## config.mk

```make
export PLATFORM = asap7
export DESIGN_NAME = sync_receiver_flat
export DESIGN_NICKNAME = d
export VERILOG_FILES = /design/src/rtl/sync_receiver_if.sv /design/src/rtl/sync_receiver.sv /design/src/flat_wrapper.sv
export SDC_FILE = /design/constraint.sdc
export NUM_CORES = 1
export LEC_CHECK = 0
export BUFFER_PORTS_ARGS = -buffer_cell BUFx2_ASAP7_75t_R
export CAP_MARGIN = 15
export CORE_UTILIZATION = 50
export CORNER = BC
export CTS_CLUSTER_SIZE = 14
export DETAILED_ROUTE_END_ITERATION = 8
export PLACE_DENSITY = 0.76
export RECOVER_POWER = 50
export SYNTH_ARGS = -nofsm -noshare
export SYNTH_HDL_FRONTEND = slang
export SYNTH_SLANG_ARGS = --single-unit
```

## constraint.sdc

```tcl
# times in ps, capacitances in fF
create_clock -name CLK -period 650 [get_ports CLK]
set_clock_uncertainty 10 [all_clocks]
set_input_delay 32.5 -clock CLK [delete_from_list [all_inputs] [get_ports CLK]]
set_output_delay 32.5 -clock CLK [all_outputs]
set_load 1 [all_outputs]
```

## src/rtl/sync_receiver_if.sv

```systemverilog
// Receive-side result bus of sync_receiver: recovered byte, strobe, error flags, busy.
interface sync_receiver_if;
  logic [7:0] Data;
  logic       Valid;
  logic       PARITY_ERR;
  logic       FRAME_ERR;
  logic       Busy;

  // Valid is a one-cycle strobe with no ready: the consumer must take Data
  // and the flags in the cycle Valid is high; they then hold until the next strobe.
  modport master (output Data, Valid, PARITY_ERR, FRAME_ERR, Busy);
  modport slave  (input  Data, Valid, PARITY_ERR, FRAME_ERR, Busy);
endinterface

```

## src/rtl/sync_receiver.sv

```systemverilog
// Serial frame receiver (start, 8 data LSB first, optional even parity, stop).
// Optional build macro RX_MAJORITY_VOTE_EN: 3-sample majority vote per bit.
module sync_receiver #(
  parameter int CLKS_PER_BIT = 2606,
  parameter bit PARITY_EN    = 1'b1
) (
  input  logic             CLK,
  input  logic             CLR_N,
  input  logic             IN_ser,
  sync_receiver_if.master  bus,
  output logic [2:0]       state_dbg
);

  typedef enum logic [2:0] {
    S_IDLE, S_START, S_DATA, S_PARITY, S_STOP, S_DONE, S_WAIT_HIGH
  } state_t;

  localparam int CW = (CLKS_PER_BIT > 1) ? $clog2(CLKS_PER_BIT) : 1;
  localparam logic [CW-1:0] HALF_CNT = CW'(CLKS_PER_BIT / 2 - 1);
  localparam logic [CW-1:0] FULL_CNT = CW'(CLKS_PER_BIT - 1);

  state_t        state;
  logic          rx_m, rx_s, rx_d;
  logic [CW-1:0] cnt;
  logic [CW-1:0] target;
  logic [CW-1:0] next_cnt;
  logic          at_nominal;
  logic          decide;
  logic          bit_val;
  logic [2:0]    idx;
  logic [7:0]    shreg;
  logic          rx_par;
  logic          stop_bit;

  assign target     = (state == S_START) ? HALF_CNT : FULL_CNT;
  assign at_nominal = (cnt == target);
  // The counter wraps at each nominal sample point so bit phase never drifts.
  assign next_cnt   = at_nominal ? '0 : cnt + CW'(1);
  assign bus.Busy   = (state != S_IDLE);
  assign state_dbg  = state;

`ifdef RX_MAJORITY_VOTE_EN
  logic v0, v1, vote_due, in_frame;

  assign in_frame = (state == S_START) || (state == S_DATA) ||
                    (state == S_PARITY) || (state == S_STOP);
  assign decide   = vote_due;
  assign bit_val  = (v0 & v1) | (v0 & rx_s) | (v1 & rx_s);

  always_ff @(posedge CLK or negedge CLR_N) begin
    if (!CLR_N) begin
      v0       <= 1'b1;
      v1       <= 1'b1;
      vote_due <= 1'b0;
    end else begin
      if (cnt == target - CW'(1)) v0 <= rx_s;
      if (at_nominal)             v1 <= rx_s;
      vote_due <= in_frame && at_nominal;
    end
  end
`else
  assign decide  = at_nominal;
  assign bit_val = rx_s;
`endif

  always_ff @(posedge CLK or negedge CLR_N) begin
    if (!CLR_N) begin
      rx_m           <= 1'b1;
      rx_s           <= 1'b1;
      rx_d           <= 1'b1;
      state          <= S_IDLE;
      cnt            <= '0;
      idx            <= '0;
      shreg          <= '0;
      rx_par         <= 1'b0;
      stop_bit       <= 1'b1;
      bus.Data       <= '0;
      bus.Valid      <= 1'b0;
      bus.PARITY_ERR <= 1'b0;
      bus.FRAME_ERR  <= 1'b0;
    end else begin
      rx_m      <= IN_ser;
      rx_s      <= rx_m;
      rx_d      <= rx_s;
      bus.Valid <= 1'b0;
      case (state)
        S_IDLE: begin
          cnt <= '0;
          idx <= '0;
          if (rx_d && !rx_s) state <= S_START;
        end
        S_START: begin
          cnt <= next_cnt;
          if (decide) begin
            idx   <= '0;
            state <= bit_val ? S_IDLE : S_DATA;
          end
        end
        S_DATA: begin
          cnt <= next_cnt;
          if (decide) begin
            shreg[idx] <= bit_val;
            idx        <= idx + 3'd1;
            if (idx == 3'd7) state <= PARITY_EN ? S_PARITY : S_STOP;
          end
        end
        S_PARITY: begin
          cnt <= next_cnt;
          if (decide) begin
            rx_par <= bit_val;
            state  <= S_STOP;
          end
        end
        S_STOP: begin
          cnt <= next_cnt;
          if (decide) begin
            stop_bit <= bit_val;
            state    <= S_DONE;
          end
        end
        S_DONE: begin
          cnt            <= '0;
          bus.Data       <= shreg;
          bus.PARITY_ERR <= PARITY_EN ? ((^shreg) ^ rx_par) : 1'b0;
          bus.FRAME_ERR  <= ~stop_bit;
          bus.Valid      <= 1'b1;
          // A low stop bit may be a break; wait for the line to go high first.
          state          <= stop_bit ? S_IDLE : S_WAIT_HIGH;
        end
        S_WAIT_HIGH: begin
          cnt <= '0;
          if (rx_s) state <= S_IDLE;
        end
        default: state <= S_IDLE;
      endcase
    end
  end

endmodule

```

## src/flat_wrapper.sv

```systemverilog
// flat-port wrapper written by rule: the top's interface ports become plain ports
module sync_receiver_flat 
#(
  parameter int CLKS_PER_BIT = 2606,
  parameter bit PARITY_EN    = 1'b1
)
  (CLK, CLR_N, IN_ser, state_dbg, bus_Data, bus_Valid, bus_PARITY_ERR, bus_FRAME_ERR, bus_Busy);
  sync_receiver_if bus_i ();
  input  logic CLK;
  input  logic CLR_N;
  input  logic IN_ser;
  output logic [2:0] state_dbg;
  output wire logic [$bits(bus_i.Data)-1:0] bus_Data;
  output wire logic [$bits(bus_i.Valid)-1:0] bus_Valid;
  output wire logic [$bits(bus_i.PARITY_ERR)-1:0] bus_PARITY_ERR;
  output wire logic [$bits(bus_i.FRAME_ERR)-1:0] bus_FRAME_ERR;
  output wire logic [$bits(bus_i.Busy)-1:0] bus_Busy;
  assign bus_Data = bus_i.Data;
  assign bus_Valid = bus_i.Valid;
  assign bus_PARITY_ERR = bus_i.PARITY_ERR;
  assign bus_FRAME_ERR = bus_i.FRAME_ERR;
  assign bus_Busy = bus_i.Busy;
  sync_receiver #(.CLKS_PER_BIT(CLKS_PER_BIT), .PARITY_EN(PARITY_EN)) u_core (.CLK(CLK), .CLR_N(CLR_N), .IN_ser(IN_ser), .bus(bus_i), .state_dbg(state_dbg));
endmodule
```

-- Word level (Yosys, flattened, before mapping)
Index checks and enable logic that the tools add are counted.
- $add $sub $neg: 2
- reduce and logical (&&, ||, !) cells: 15
- $lt $le $gt $ge: 2
- equal/unequal tests: 15
- bitwise operators: 2
- mux-type cells: 20
- operators with widths (kind ; count):
    3-bit 2-to-1 mux ; 10
    12-bit 2-to-1 mux ; 2
    12-bit one-hot mux with 2 select lines ; 1
    3-bit one-hot mux with 7 select lines ; 1
    2-bit by 1-bit inequality test with 1-bit output (second input constant) ; 7
    12-bit by 1-bit adder with 12-bit output (second input constant) ; 1
    12-bit == test ; 1
    3-bit == test (second input constant) ; 4
    3-bit one-hot mux with 3 select lines ; 1
    8-bit bitwise mux ; 1
    8-bit parity ; 1
    7-bit AND reduction ; 1
    3-bit by 2-bit == test with 1-bit output (second input constant) ; 2
    2-bit AND reduction ; 3
    3-bit nonzero test ; 2
    3-bit by 4-bit < comparator with 1-bit output (second input constant) ; 1
    4-bit OR reduction ; 1
    3-bit by 1-bit adder with 3-bit output (second input constant) ; 1
    1-bit demux with 3-bit select ; 1
    3-bit by 1-bit == test with 1-bit output (second input constant) ; 1
    3-bit by 1-bit >= comparator with 1-bit output (second input constant) ; 1
    3-bit zero test ; 1
    3-bit AND reduction ; 1
    3-bit OR reduction ; 1
    7 further kinds ; 9
- output and inout port bits: 15
- register bits: 42

-- Logic depth before layout (Yosys ltp)
Gate-level depths: netlist of run 1.
- word-level depth: 5
- depth in mapped cells: 9
- gate-level depth less buffers: 7

-- Worst setup path after synthesis of run 1
OpenSTA, ideal clock, no wires.
- kind: reg-to-reg
- from: reg u_core.cnt[3]
- to: reg u_core.shreg[6]
- buffers on the path: 1
- stages on the path, launching flop included: 9
- arrival time: 238.8 ps
- setup time: 4.8 ps
- slack: 396.4 ps
- cells stage by stage: DFFASRHQNx1 -> OR2x2 -> OR5x1 -> OR5x1 -> AO21x2 -> OR4x1 -> BUFx6f -> OR3x1 -> AND2x4
- word-level cells in the longest chain between the ends: 2
- RTL lines (item ; line ; source):
    start: declaration ; sync_receiver.sv:24 ; logic [CW-1:0] cnt;
    start signal: assignment ; sync_receiver.sv:93 ; cnt <= next_cnt;
    start signal: assignment ; sync_receiver.sv:100 ; cnt <= next_cnt;
    start signal: assignment ; sync_receiver.sv:108 ; cnt <= next_cnt;
    12-bit == test ; sync_receiver.sv:36 ; assign at_nominal = (cnt == target);
    2-bit AND reduction (no source line) ; n/a ;
    end signal: indexed assignment ; sync_receiver.sv:102 ; shreg[idx] <= bit_val;
    end: declaration ; sync_receiver.sv:31 ; logic [7:0] shreg;
No other way between the ends.
A chain may end at the register's enable or synchronous reset.

-- Worst setup path in the final report of run 1
- from: reg u_core.state[1] (netlist: u_core.state_dbg[1])
- to: reg u_core.shreg[7]
- word-level cells in the longest chain between the ends: 4
- elaborated cells on any way between the ends: 5
- those cells by class: eq/ne: 3; mux: 1; reduce/logical: 1
- RTL lines (item ; line ; source):
    start: declaration ; sync_receiver.sv:22 ; state_t state;
    start signal: assignment ; sync_receiver.sv:96 ; state <= bit_val ? S_IDLE : S_DATA;
    start signal: assignment ; sync_receiver.sv:104 ; if (idx == 3'd7) state <= PARITY_EN ? S_PARITY : S_STOP;
    start signal: assignment ; sync_receiver.sv:128 ; state <= stop_bit ? S_IDLE : S_WAIT_HIGH;
    3-bit by 1-bit == test with 1-bit output ; sync_receiver.sv:35 ; assign target = (state == S_START) ? HALF_CNT : FULL_CNT;
    12-bit 2-to-1 mux ; sync_receiver.sv:35 ;
    12-bit == test ; sync_receiver.sv:36 ;
    2-bit AND reduction (no source line) (*) ; n/a ;
Mark *: on every way between the ends. The rest lies on a longest branch, timed or not.

==> metrics.md, run 1 <==
| Metric | Value |
|---|---|
| Status | finished, final reports clean |
| Startpoint of the most critical setup path | u_core.state_dbg[1]$_DFFE_PN0P_ |
| HPWL Detailed | 406 um |
| Clock transition at the register clock pins on the worst setup and hold paths after CTS | 30 ps |
| Synthesized flop and latch total | 42 |
| Seq/Total Area, Yosys | 0.466 |
| Max H-tree Level | 2 |
| Worst path slowest cell | DFFASRHQNx1_ASAP7_75t_R |
| Vias in the first global route | 2059 |
| Max-Slew Margin vs Limit | 0.564 |
| Switching fraction of total power | 0.350 |
| DRT iter0 DRCs | 41 |
| Total number of clock tree sinks | 42 |
| Sum of routed wire length over all layers | 551 um |
| Power per cell area | 4580 nW/um^2 |
| Cell type with the highest occurrence count on the critical path | OR4x1_ASAP7_75t_R |
| Final critical-path share of the clock period | 0.459 |
| Largest net degree at the start of global routing | 43 |
| Final estimated routing congestion in global placement | 0.514 |
| Number of synthesis warnings | 1 |
| Total negative slack | 0 ps |
| Post-DR wirelength/cell | 1.53 um |
| Critical path's top delay family | simple AND/OR/NAND/NOR gates |
| TritonCTS clock tree | built |
| Distinct cell type count after synthesis | 31 |
| Final-stage net count | 301 |
| Crit start category | register |
| Detailed-routed wire length on M3 | 280 um |
| Net switching power | 62.7 uW |
| Worst Tran Pin Value | 140 ps |
| Class of the tightest hold or removal check | input port to async pin |
| Classification of the worst setup path | register to register |
| Cts hold-fix bufs | 2 |
| Crit path DAT | 316 ps |
| Peak fanout along the critical path | 17 |
| Amount of wire on M4 after detailed routing | 42 um |
| Final std cells w/o fill | 359 |
| Height of the die | 10.3 um |
| Period minus WS final | 298 ps |
| End of the worst register-to-register path | u_core.shreg[7]$_DFFE_PN0P_ |
| Post-CTS sizing | 0 |
| Number of ports placed on the die boundary | 18 |
| Setup repair after global routing missed its margin | no |
| Share of total power in combinational logic | 0.212 |
| Area share of the leading cell type in the synthesized netlist | 0.466 |
| Ant. Diodes | 0 |
| Ratio of cells with drive above 1 in the final layout | 0.264 |
| Root buffer cell | BUFx2_ASAP7_75t_R |
| Worst-case vdd ir drop | 1190 uV |
| Layout overhead on the synthesized area | 14.2% |
| Number of setup violations in the final report | 0 |
| Reg2Reg Depth | 7 |
| Most used flip-flop cell after synthesis | DFFASRHQNx1_ASAP7_75t_R |
| GRT Util Overall | 0.0662 |
| Final number of hold-violating endpoints | 0 |
| Synthesized area per cell | 0.142 sq um |
| Final Slew Violations | 0 |
| Via/cell ratio | 6.16 |
| Remaining antenna violation count after routing | 0 |
| Critical path buffers and inverters | 1 |
| Wire length of the first global-routing pass | 926 um |
| Part of the power in registers | 0.441 |
| Skew-Pair Late Insertion Delay | 41 ps |
| Number of max-capacitance violations reported | 0 |
| Starting utilization of the core area | 0.514 |
| Cells after Synth | 241 |
| Inst Count DP | 348 |
| Origin of the critical flop-to-flop path | u_core.state_dbg[1]$_DFFE_PN0P_ |
| Async SR Flop Fraction | 1.00 |
| Post-CTS setup-driven buffer insertion count | 0 |
| Die width | 10.3 um |
| Placement row count | 30 |
| Initial DRT Pass Iterations | 3 |
| M2 routed wirelength after detailed routing | 218 um |
| Commonest cells after routing, fill and taps aside | 42 x DFFASRHQNx1_ASAP7_75t_R, 42 x TIEHIx1_ASAP7_75t_R, 31 x INVx1_ASAP7_75t_R |
| Part of the power in the clock network | 0.348 |
| Number of buffers on the longest clock path | 2 |
| Worst-case register-to-register setup slack | 352 ps |
| Internal power | 116 uW |
| Grt ovf | 0 |
| CP cell instances | INVx4 > OR5x1 > OR4x1 > AO21x2 > OR4x1 > OA21x2 > NOR2x1 |
| Cell type with the highest aggregate area in the netlist | DFFASRHQNx1_ASAP7_75t_R |
| Die outline area | 105 sq um |
| Highest attainable clock frequency | 3350 MHz |
| Remaining DRCs | 0 |
| Max stage delay on crit path | 90 ps |
| Required time of the worst setup path | 667 ps |
| Main area contributors after synthesis | DFFASRHQNx1_ASAP7_75t_R 47%, OA21x2_ASAP7_75t_R 6.3%, NAND2x1_ASAP7_75t_R 5.9% |
| Leakage power of the design | 0.0201 uW |
| End-of-flow core utilization | 0.587 |
| Floorplan Core Area | 66.5 sq um |
| Port buffer count | 17 |
| Summed instance area of the synthesized netlist | 34.2 sq um |
| Clock buffers created by TritonCTS | 5 |
| Detailed-route via count | 2212 |
| Setup crit end kind | register |
-- cells in the mapped netlist (2+ instances only) --
cell / n
AND2x2_ASAP7_75t_R: 7
AND2x4_ASAP7_75t_R: 3
AND3x1_ASAP7_75t_R: 15
AND4x1_ASAP7_75t_R: 5
AND5x1_ASAP7_75t_R: 2
AO21x1_ASAP7_75t_R: 11
AO32x1_ASAP7_75t_R: 2
AOI21x1_ASAP7_75t_R: 4
BUFx2_ASAP7_75t_R: 8
BUFx6f_ASAP7_75t_R: 2
DFFASRHQNx1_ASAP7_75t_R: 42
INVx1_ASAP7_75t_R: 30
INVx4_ASAP7_75t_R: 2
NAND2x1_ASAP7_75t_R: 23
NOR2x1_ASAP7_75t_R: 9
OA21x2_ASAP7_75t_R: 21
OAI21x1_ASAP7_75t_R: 7
OR2x2_ASAP7_75t_R: 5
OR3x1_ASAP7_75t_R: 16
OR4x1_ASAP7_75t_R: 3
OR5x1_ASAP7_75t_R: 5
XNOR2x2_ASAP7_75t_R: 10
-- power by group through the flow --
stage          registers, uW  clock network (uW)  logic, uW
3_5_place_dp            81.0                   0       37.1
4_1_cts                 78.8                62.8       37.7
2_1_floorplan           77.7                   0       33.9
5_1_grt                 79.5                64.8       39.3
6_report                78.8                62.2       37.9
3_3_place_gp            80.7                   0       36.8
-- metal layers --
layer,vias up,track usage,share of wire
M5,0,0.0175,0.016
M1,871,-,-
M4,15,0.0221,0.076
M6,0,0,0
M7,-,0,0
M2,1224,0.145,0.40
M3,102,0.137,0.51
-- how the worst max path moves through the flow --
stage | endpoint | slack, ps | cells past startpoint
4_1_cts | u_core.shreg[7]$_DFFE_PN0P_ | 354 | 7
6_report | u_core.shreg[7]$_DFFE_PN0P_ | 352 | 7
3_3_place_gp | u_core.shreg[7]$_DFFE_PN0P_ | 363 | 7
5_1_grt | u_core.shreg[7]$_DFFE_PN0P_ | 345 | 7
2_1_floorplan | u_core.shreg[6]$_DFFE_PN0P_ | 396 | 8
3_5_place_dp | u_core.shreg[7]$_DFFE_PN0P_ | 359 | 7
-- sequential cells by signal (all words and copies together) (netlist names) --
register / count
u_core.shreg: 8
u_core.rx_d: 1
u_core.rx_par: 1
u_core.bus.Valid: 1
u_core.state_dbg: 3
u_core.idx: 3
u_core.cnt: 12
u_core.bus.Data: 8
u_core.rx_m: 1
u_core.stop_bit: 1
u_core.bus.PARITY_ERR: 1
u_core.bus.FRAME_ERR: 1
u_core.bit_val: 1
-- cells by family (layout without fill, tap and decap cells) --
group                    Yosys count  after routing  synth area share
XOR/XNOR                          11             11            0.0520
adder cells (fa/ha/maj)            1              1           0.00384
other                              1             42           0.00128
AND/OR/NAND/NOR                   95             95             0.261
flip-flops                        42             42             0.466
buffers and inverters             44             61            0.0742
AO/OA/AOI/OAI                     47             47             0.142
-- through the flow --
step / hold WS (ps) / area, sq um / setup slack (ps) / power (uW)
floorplan: -3.29 / 36.0 / 396 / 112
global placement: 21.1 / 38.0 / 363 / 118
detailed placement: 21.3 / 38.0 / 359 / 118
CTS: 1.22 / 39.0 / 354 / 179
global route: 7.15 / 39.0 / 345 / 184
finish: 3.67 / 39.0 / 352 / 179
-- area by class of cell --
type	instances	area (sq um)
Clock inverter	1	0.0875
Tie cell	42	1.84
Inverter	33	1.53
Sequential cell	42	15.9
Tap cell	60	1.75
Clock buffer	7	0.773
Fill cell	349	27.5
Multi-Input combinational cell	154	15.7
Timing Repair Buffer	20	1.46
Power figures use the tool's default switching activity.
==> run 2, diff against run 1 <==
Settings changed: PLACE_DENSITY 0.76 to 0.79.
Clock period 650 ps to 270 ps, I/O delays scaled along.
==> run 2 against run 1 <==
Against the previous run: global-route usage rose by 0.42 points; critical endpoint unchanged; sequential power rose by 130%; critical path type unchanged; power rose by 130%; sequential share of layout area fell by 1.3 points; hold slack improved by 1.4 ps; core utilization rose by 1.9 points; routed wire length rose by 4.2%.
==> metrics.md, run 2 (synthesis results as in run 1) <==
| Metric | Value |
|---|---|
| Status | finished, final reports clean (unchanged) |
| Total number of clock tree sinks | 42 (unchanged) |
| HPWL Detailed | 414 um (was 406 um) |
| Crit start category | register (unchanged) |
| Height of the die | 10.3 um (unchanged) |
| Max H-tree Level | 2 (unchanged) |
| Grt ovf | 0 (unchanged) |
| Classification of the worst setup path | register to register (unchanged) |
| Setup WS post-layout | 5.56 ps (was 352 ps) |
| Setup slack at placement | 7.78 ps (was 359 ps) |
| Max stage delay on crit path | 53 ps (was 90 ps) |
| Cell area after placement | 39.1 sq um (was 38.0 sq um) |
| GRT Util Overall | 0.0704 (was 0.0662) |
| Ant. Diodes | 0 (unchanged) |
| Worst-case register-to-register setup slack | 6 ps (was 352 ps) |
| Worst Tran Pin Value | 97.6 ps (was 140 ps) |
| Routing usage on M3 | 0.154 (was 0.137) |
| TritonCTS clock tree | built (unchanged) |
| Clock buffers created by TritonCTS | 5 (unchanged) |
| Final-stage net count | 319 (was 301) |
| Vias in the first global route | 2221 (was 2059) |
| Period minus WS final | 264 ps (was 298 ps) |
| Number of setup violations in the final report | 0 (unchanged) |
| Cell type with the highest occurrence count on the critical path | OR5x1_ASAP7_75t_R (was OR4x1_ASAP7_75t_R) |
| Number of ports placed on the die boundary | 18 (unchanged) |
| Final Power | 412 uW (was 179 uW) |
| DRT iter0 DRCs | 53 (was 41) |
| Number of max-capacitance violations reported | 0 (unchanged) |
| Root buffer cell | BUFx2_ASAP7_75t_R (unchanged) |
| Placement row count | 30 (unchanged) |
| Post-DR wirelength/cell | 1.52 um (was 1.53 um) |
| Via/cell ratio | 6.16 (about the same) |
| Port buffer count | 17 (unchanged) |
| Final estimated routing congestion in global placement | 0.502 (was 0.514) |
| Wire length of the first global-routing pass | 984 um (was 926 um) |
| Fraction of M4 tracks used by global routing | 0.0232 (was 0.0221) |
| Number of flip-flops in the largest register | 12 (unchanged) |
| Class of the tightest hold or removal check | input port to async pin (unchanged) |
| Final critical-path share of the clock period | 0.979 (was 0.459) |
| Initial DRT Pass Iterations | 2 (was 3) |
| Top flop regs | u_core.cnt x12, u_core.bus.Data x8, u_core.shreg x8 (unchanged) |
| Detailed-route via count | 2322 (was 2212) |
| CP cell instances | OR2x2 > OR5x1 > OR5x1 > AO21x2 > OR4x2 > OA21x2 > NOR2x1 (was INVx4 > OR5x1 > OR4x1 > AO21x2 > OR4x1 > OA21x2 > NOR2x1) |
| Clock transition at the register clock pins on the worst setup and hold paths after CTS | 32 ps (was 30 ps) |
| End of the worst register-to-register path | u_core.shreg[7]$_DFFE_PN0P_ (unchanged) |
| Final Instance Area | 40.3 sq um (was 39.0 sq um) |
| Layout overhead on the synthesized area | 18.0% (was 14.2%) |
| Die outline area | 105 sq um (unchanged) |
| Leakage power of the design | 0.0218 uW (was 0.0201 uW) |
| Setup crit end kind | register (unchanged) |
| Remaining antenna violation count after routing | 0 (unchanged) |
| Critical path buffers and inverters | 0 (was 1) |
| Origin of the critical flop-to-flop path | u_core.cnt[0]$_DFFE_PN0P_ (was u_core.state_dbg[1]$_DFFE_PN0P_) |
| Number of buffers on the longest clock path | 2 (unchanged) |
| Final number of hold-violating endpoints | 0 (unchanged) |
| Most flops, register | u_core.cnt (unchanged) |
| Commonest cells after routing, fill and taps aside | 42 x DFFASRHQNx1_ASAP7_75t_R, 42 x TIEHIx1_ASAP7_75t_R, 30 x INVx1_ASAP7_75t_R, 30 x BUFx2_ASAP7_75t_R, 23 x NAND2x1_ASAP7_75t_R (was 42 x DFFASRHQNx1_ASAP7_75t_R, 42 x TIEHIx1_ASAP7_75t_R, 31 x INVx1_ASAP7_75t_R) |
| Critical path's top delay family | simple AND/OR/NAND/NOR gates (unchanged) |
| Crit path DAT | 283 ps (was 316 ps) |
| Highest attainable clock frequency | 3780 MHz (was 3350 MHz) |
| Die width | 10.3 um (unchanged) |
| Peak fanout along the critical path | 7 (was 17) |
| Global-route layer with the greatest usage | M3 (was M2) |
| Worst-case vdd ir drop | 3740 uV (was 1190 uV) |
| Required time of the worst setup path | 288 ps (was 667 ps) |
| Remaining DRCs | 0 (unchanged) |
| Ratio of cells with drive above 1 in the final layout | 0.312 (was 0.264) |
| Power per cell area | 10200 nW/um^2 (was 4580 nW/um^2) |
| Post-CTS setup-driven buffer insertion count | 0 (unchanged) |
| Worst path slowest cell | DFFASRHQNx1_ASAP7_75t_R (unchanged) |
| Setup repair after global routing missed its margin | no (unchanged) |
| Max-Slew Margin vs Limit | 0.695 (was 0.564) |
| Starting utilization of the core area | 0.514 (unchanged) |
| Sum of routed wire length over all layers | 574 um (was 551 um) |
| Largest net degree at the start of global routing | 23 (was 43) |
| Skew-Pair Late Insertion Delay | 42 ps (was 41 ps) |
| Reg2Reg Depth | 7 (unchanged) |
| Floorplan Core Area | 66.5 sq um (unchanged) |
| Final Slew Violations | 0 (unchanged) |
| Total negative slack | 0 ps (unchanged) |
| Global-route track usage on M2 | 0.145 (about the same) |
## run 2: changes by cell type in the layout (fill, tap and decap cells not counted)
cell                delta
INVx1_ASAP7_75t_R      -1
BUFx12_ASAP7_75t_R     -1
INVx4_ASAP7_75t_R      +1
INVx2_ASAP7_75t_R      +1
INVx3_ASAP7_75t_R      +1
OR4x1_ASAP7_75t_R      -1
BUFx3_ASAP7_75t_R     +13
BUFx2_ASAP7_75t_R      +5
OR4x2_ASAP7_75t_R      +1
BUFx8_ASAP7_75t_R      -1
## run 2: worst max path at each step
| stage | startpoint | slack, ps | depth (start not counted) | to |
|---|---|---|---|---|
| CTS | u_core.cnt[0]$_DFFE_PN0P_ | 2 | 7 | u_core.shreg[7]$_DFFE_PN0P_ |
| detailed placement | u_core.cnt[0]$_DFFE_PN0P_ | 8 | 7 | u_core.shreg[7]$_DFFE_PN0P_ |
| finish | u_core.cnt[0]$_DFFE_PN0P_ | 6 | 7 | u_core.shreg[7]$_DFFE_PN0P_ |
| floorplan | u_core.cnt[3]$_DFFE_PN0P_ | 16 | 8 | u_core.shreg[6]$_DFFE_PN0P_ |
| global placement | u_core.cnt[0]$_DFFE_PN0P_ | 12 | 7 | u_core.shreg[7]$_DFFE_PN0P_ |
| global route | u_core.cnt[0]$_DFFE_PN0P_ | 2 | 7 | u_core.shreg[7]$_DFFE_PN0P_ |
## run 2: worst reg2reg max path, stage by stage (launching register included)
cell and delay (ps):
DFFASRHQNx1_ASAP7_75t_R 53, OR2x2_ASAP7_75t_R 21, OR5x1_ASAP7_75t_R 32, OR5x1_ASAP7_75t_R 39, AO21x2_ASAP7_75t_R 24, OR4x2_ASAP7_75t_R 42, OA21x2_ASAP7_75t_R 23, NOR2x1_ASAP7_75t_R 8
## run 2: area by class of cell
| class | instances | area, sq um |
|---|---|---|
| clock buffer | 5 | 0.365 |
| tie | 42 | 1.84 |
| multi-input combinational | 154 | 15.7 |
| inverter | 33 | 1.55 |
| timing repair buffer | 38 | 2.96 |
| sequential | 42 | 15.9 |
| clock inverter | 3 | 0.248 |
| tap | 60 | 1.75 |
| fill | 347 | 26.2 |
## run 2: repair_timing
item                                    CTS  global route
endpoints found under the setup margin    0             4
hold endpoints to repair                 39             0
gates resized for setup                   0             1
hold buffers                              8             0
## run 2: power by group
part	internal (uW)	switching [uW]
Sequential	166	16.3
Clock	32.6	84.9
Combinational	54.4	57.8
## run 2: stage by stage
step / std cells / utilization / hold WS (ps)
floorplan: 282 / - / -22.3
global placement: 361 / 0.588 / 4.57
detailed placement: 361 / 0.588 / 4.61
CTS: 377 / 0.606 / 2.50
global route: 377 / 0.606 / 3.74
finish: 377 / 0.606 / 5.02
## run 2: per-layer routing
metal	wire, um	vias up
M7	0	-
M6	0	0
M5	11	0
M4	45	10
M3	313	102
M2	204	1303
M1	-	907
==> run 3, diff against run 2 <==
Settings changed: BUFFER_PORTS_ARGS -buffer_cell BUFx2_ASAP7_75t_R to default, CORE_ASPECT_RATIO from default to 0.8, DONT_BUFFER_PORTS from default to 1, PLACE_DENSITY 0.79 to 0.74.
Clock period 270 ps to 260 ps, I/O delays scaled along.
==> run 3 against run 2 <==
Against the previous run: hold slack got worse by 0.81 ps; count of clock-buffer cells in the layout unchanged; largest cell class unchanged; combinational power increased by 9%; global-route usage about the same; critical endpoint unchanged; cell area decreased by 1.8%; fmax increased by 3.2%; die area increased by 0.20%.
==> metrics.md, run 3 (synthesis results as in run 1) <==
| Metric | Value |
|---|---|
| Port buffer count | 0 (was 17) |
| Starting utilization of the core area | 0.511 (was 0.514) |
| Wire length of the first global-routing pass | 955 um (was 984 um) |
| Crit path DAT | 275 ps (was 283 ps) |
| Final estimated routing congestion in global placement | 0.562 (was 0.502) |
| Remaining antenna violation count after routing | 0 (unchanged) |
| Height of the die | 9.39 um (was 10.3 um) |
| DRT iter0 DRCs | 30 (was 53) |
| Setup crit end kind | register (unchanged) |
| Most flops, register | u_core.cnt (unchanged) |
| Final Slew Violations | 0 (unchanged) |
| Power per cell area | 11000 nW/um^2 (was 10200 nW/um^2) |
| Number of flip-flops in the largest register | 12 (unchanged) |
| TritonCTS clock tree | built (unchanged) |
| Cell type with the highest occurrence count on the critical path | OR5x1_ASAP7_75t_R (unchanged) |
| Remaining DRCs | 0 (unchanged) |
| Final Power | 435 uW (was 412 uW) |
| Period minus WS final | 256 ps (was 264 ps) |
| Classification of the worst setup path | register to register (unchanged) |
| Final critical-path share of the clock period | 0.986 (was 0.979) |
| Number of ports placed on the die boundary | 18 (unchanged) |
| Max H-tree Level | 2 (unchanged) |
| Clock buffers created by TritonCTS | 5 (unchanged) |
| Class of the tightest hold or removal check | input port to async pin (unchanged) |
| Combined area of the multi-input logic cells | 15.7 sq um (unchanged) |
| Largest net degree at the start of global routing | 39 (was 23) |
| Clock transition at the register clock pins on the worst setup and hold paths after CTS | 32 ps (about the same) |
| Worst Tran Pin Value | 123 ps (was 97.6 ps) |
| Sum of routed wire length over all layers | 578 um (was 574 um) |
| Layout overhead on the synthesized area | 15.9% (was 18.0%) |
| Setup repair after global routing missed its margin | no (unchanged) |
| Tightest hold margin | 4.21 ps (was 5.02 ps) |
| Inst Count DP | 340 (was 361) |
| Ant. Diodes | 0 (unchanged) |
| Max-Slew Margin vs Limit | 0.617 (was 0.695) |
| Vias in the first global route | 2029 (was 2221) |
| GRT Util Overall | 0.0705 (was 0.0704) |
| Commonest cells after routing, fill and taps aside | 42 x DFFASRHQNx1_ASAP7_75t_R, 42 x TIEHIx1_ASAP7_75t_R, 30 x INVx1_ASAP7_75t_R (was 42 x DFFASRHQNx1_ASAP7_75t_R, 42 x TIEHIx1_ASAP7_75t_R, 30 x INVx1_ASAP7_75t_R, 30 x BUFx2_ASAP7_75t_R, 23 x NAND2x1_ASAP7_75t_R) |
| Peak fanout along the critical path | 7 (unchanged) |
| Detailed-route via count | 2321 (was 2322) |
| Final-stage net count | 310 (was 319) |
| Final number of hold-violating endpoints | 0 (unchanged) |
| Required time of the worst setup path | 278 ps (was 288 ps) |
| Number of setup violations in the final report | 0 (unchanged) |
| Total negative slack | 0 ps (unchanged) |
| Top flop regs | u_core.cnt x12, u_core.bus.Data x8, u_core.shreg x8 (unchanged) |
| Number of buffers on the longest clock path | 2 (unchanged) |
| Number of max-capacitance violations reported | 0 (unchanged) |
| CP cell instances | OR2x2 > OR5x1 > OR5x1 > AO21x2 > OR4x2 > OA21x2 > NOR2x1 (unchanged) |
| Skew-Pair Late Insertion Delay | 42 ps (about the same) |
| Worst-case vdd ir drop | 3000 uV (was 3740 uV) |
| Highest attainable clock frequency | 3900 MHz (was 3780 MHz) |
| Status | finished, final reports clean (unchanged) |
| Die outline area | 106 sq um (was 105 sq um) |
| Max stage delay on crit path | 47 ps (was 53 ps) |
| Grt ovf | 0 (unchanged) |
| End-of-flow core utilization | 0.592 (was 0.606) |
| Die width | 11.2 um (was 10.3 um) |
| Post-DR wirelength/cell | 1.60 um (was 1.52 um) |
| Final std cells w/o fill | 362 (was 377) |
| Leakage power of the design | 0.0214 uW (was 0.0218 uW) |
| FF+latch area | 15.9 sq um (unchanged) |
| Floorplan Core Area | 66.9 sq um (was 66.5 sq um) |
| Final-layout fill cell count | 336 (was 347) |
| Placement row count | 27 (was 30) |
| Root buffer cell | BUFx2_ASAP7_75t_R (unchanged) |
| Total number of clock tree sinks | 42 (unchanged) |
| Via/cell ratio | 6.41 (was 6.16) |
| Worst path slowest cell | DFFASRHQNx1_ASAP7_75t_R (unchanged) |
| HPWL Detailed | 421 um (was 414 um) |
| Initial DRT Pass Iterations | 5 (was 2) |
| Crit start category | register (unchanged) |
| Ratio of cells with drive above 1 in the final layout | 0.292 (was 0.312) |
-- run 3: worst paths after layout --
path / startpoint / endpoint / cells after the start / slack, ps
setup / recovery: u_core.cnt[0]$_DFFE_PN0P_ / u_core.shreg[7]$_DFFE_PN0P_ / 7 / 4
min in group CLK: IN_ser / u_core.rx_m$_DFF_PN1_ / 5 / 4
hold / removal: CLR_N / u_core.stop_bit$_DFFE_PN1P_ / 5 / 4
setup reg to reg: u_core.cnt[0]$_DFFE_PN0P_ / u_core.shreg[7]$_DFFE_PN0P_ / 7 / 4
hold reg to reg: u_core.rx_m$_DFF_PN1_ / u_core.bit_val$_DFF_PN1_ / 1 / 22
max in group asynchronous: CLR_N / u_core.cnt[10]$_DFFE_PN0P_ / 5 / 183
-- run 3: through the flow --
step | worst slack, ps | area [sq um]
floorplan | 6.40 | 36.0
global placement | 9.02 | 37.9
detailed placement | 6.29 | 37.9
CTS | 0.257 | 39.3
global route | 0.322 | 39.6
finish | 3.70 | 39.6
-- run 3: what timing repair did --
action / CTS / global route
gates resized for setup: 0 / 1
hold buffers: 11 / 0
hold endpoints to repair: 43 / 0
endpoints found under the setup margin: 0 / 6
setup buffers: 0 / 3
-- run 3: metal layers --
metal	GRT usage	wire, um	vias to the layer above
M7	0	0	-
M6	0	0	0
M3	0.128	263	142
M4	0.0178	68	18
M2	0.185	233	1272
M5	0.0157	13	0
M1	-	-	889
-- run 3: critical path, delay by kind of cell (launching register included) --
family | cells | cell delay, ps
flops | 1 | 47
simple gates | 5 | 139
compound gates | 2 | 47
-- run 3: layout make-up --
type,count,share of cell area
Clock inverter,3,0.00736
Sequential cell,42,0.402
Timing Repair Buffer,29,0.0600
Clock buffer,5,0.00920
Inverter,33,0.0390
Multi-Input combinational cell,154,0.396
Tap cell,54,0.0398
Tie cell,42,0.0464
-- run 3: report_power, final --
group / switching, uW / internal [uW]
logic: 62.9 / 58.9
clock network: 90.5 / 36.0
registers: 14.9 / 172
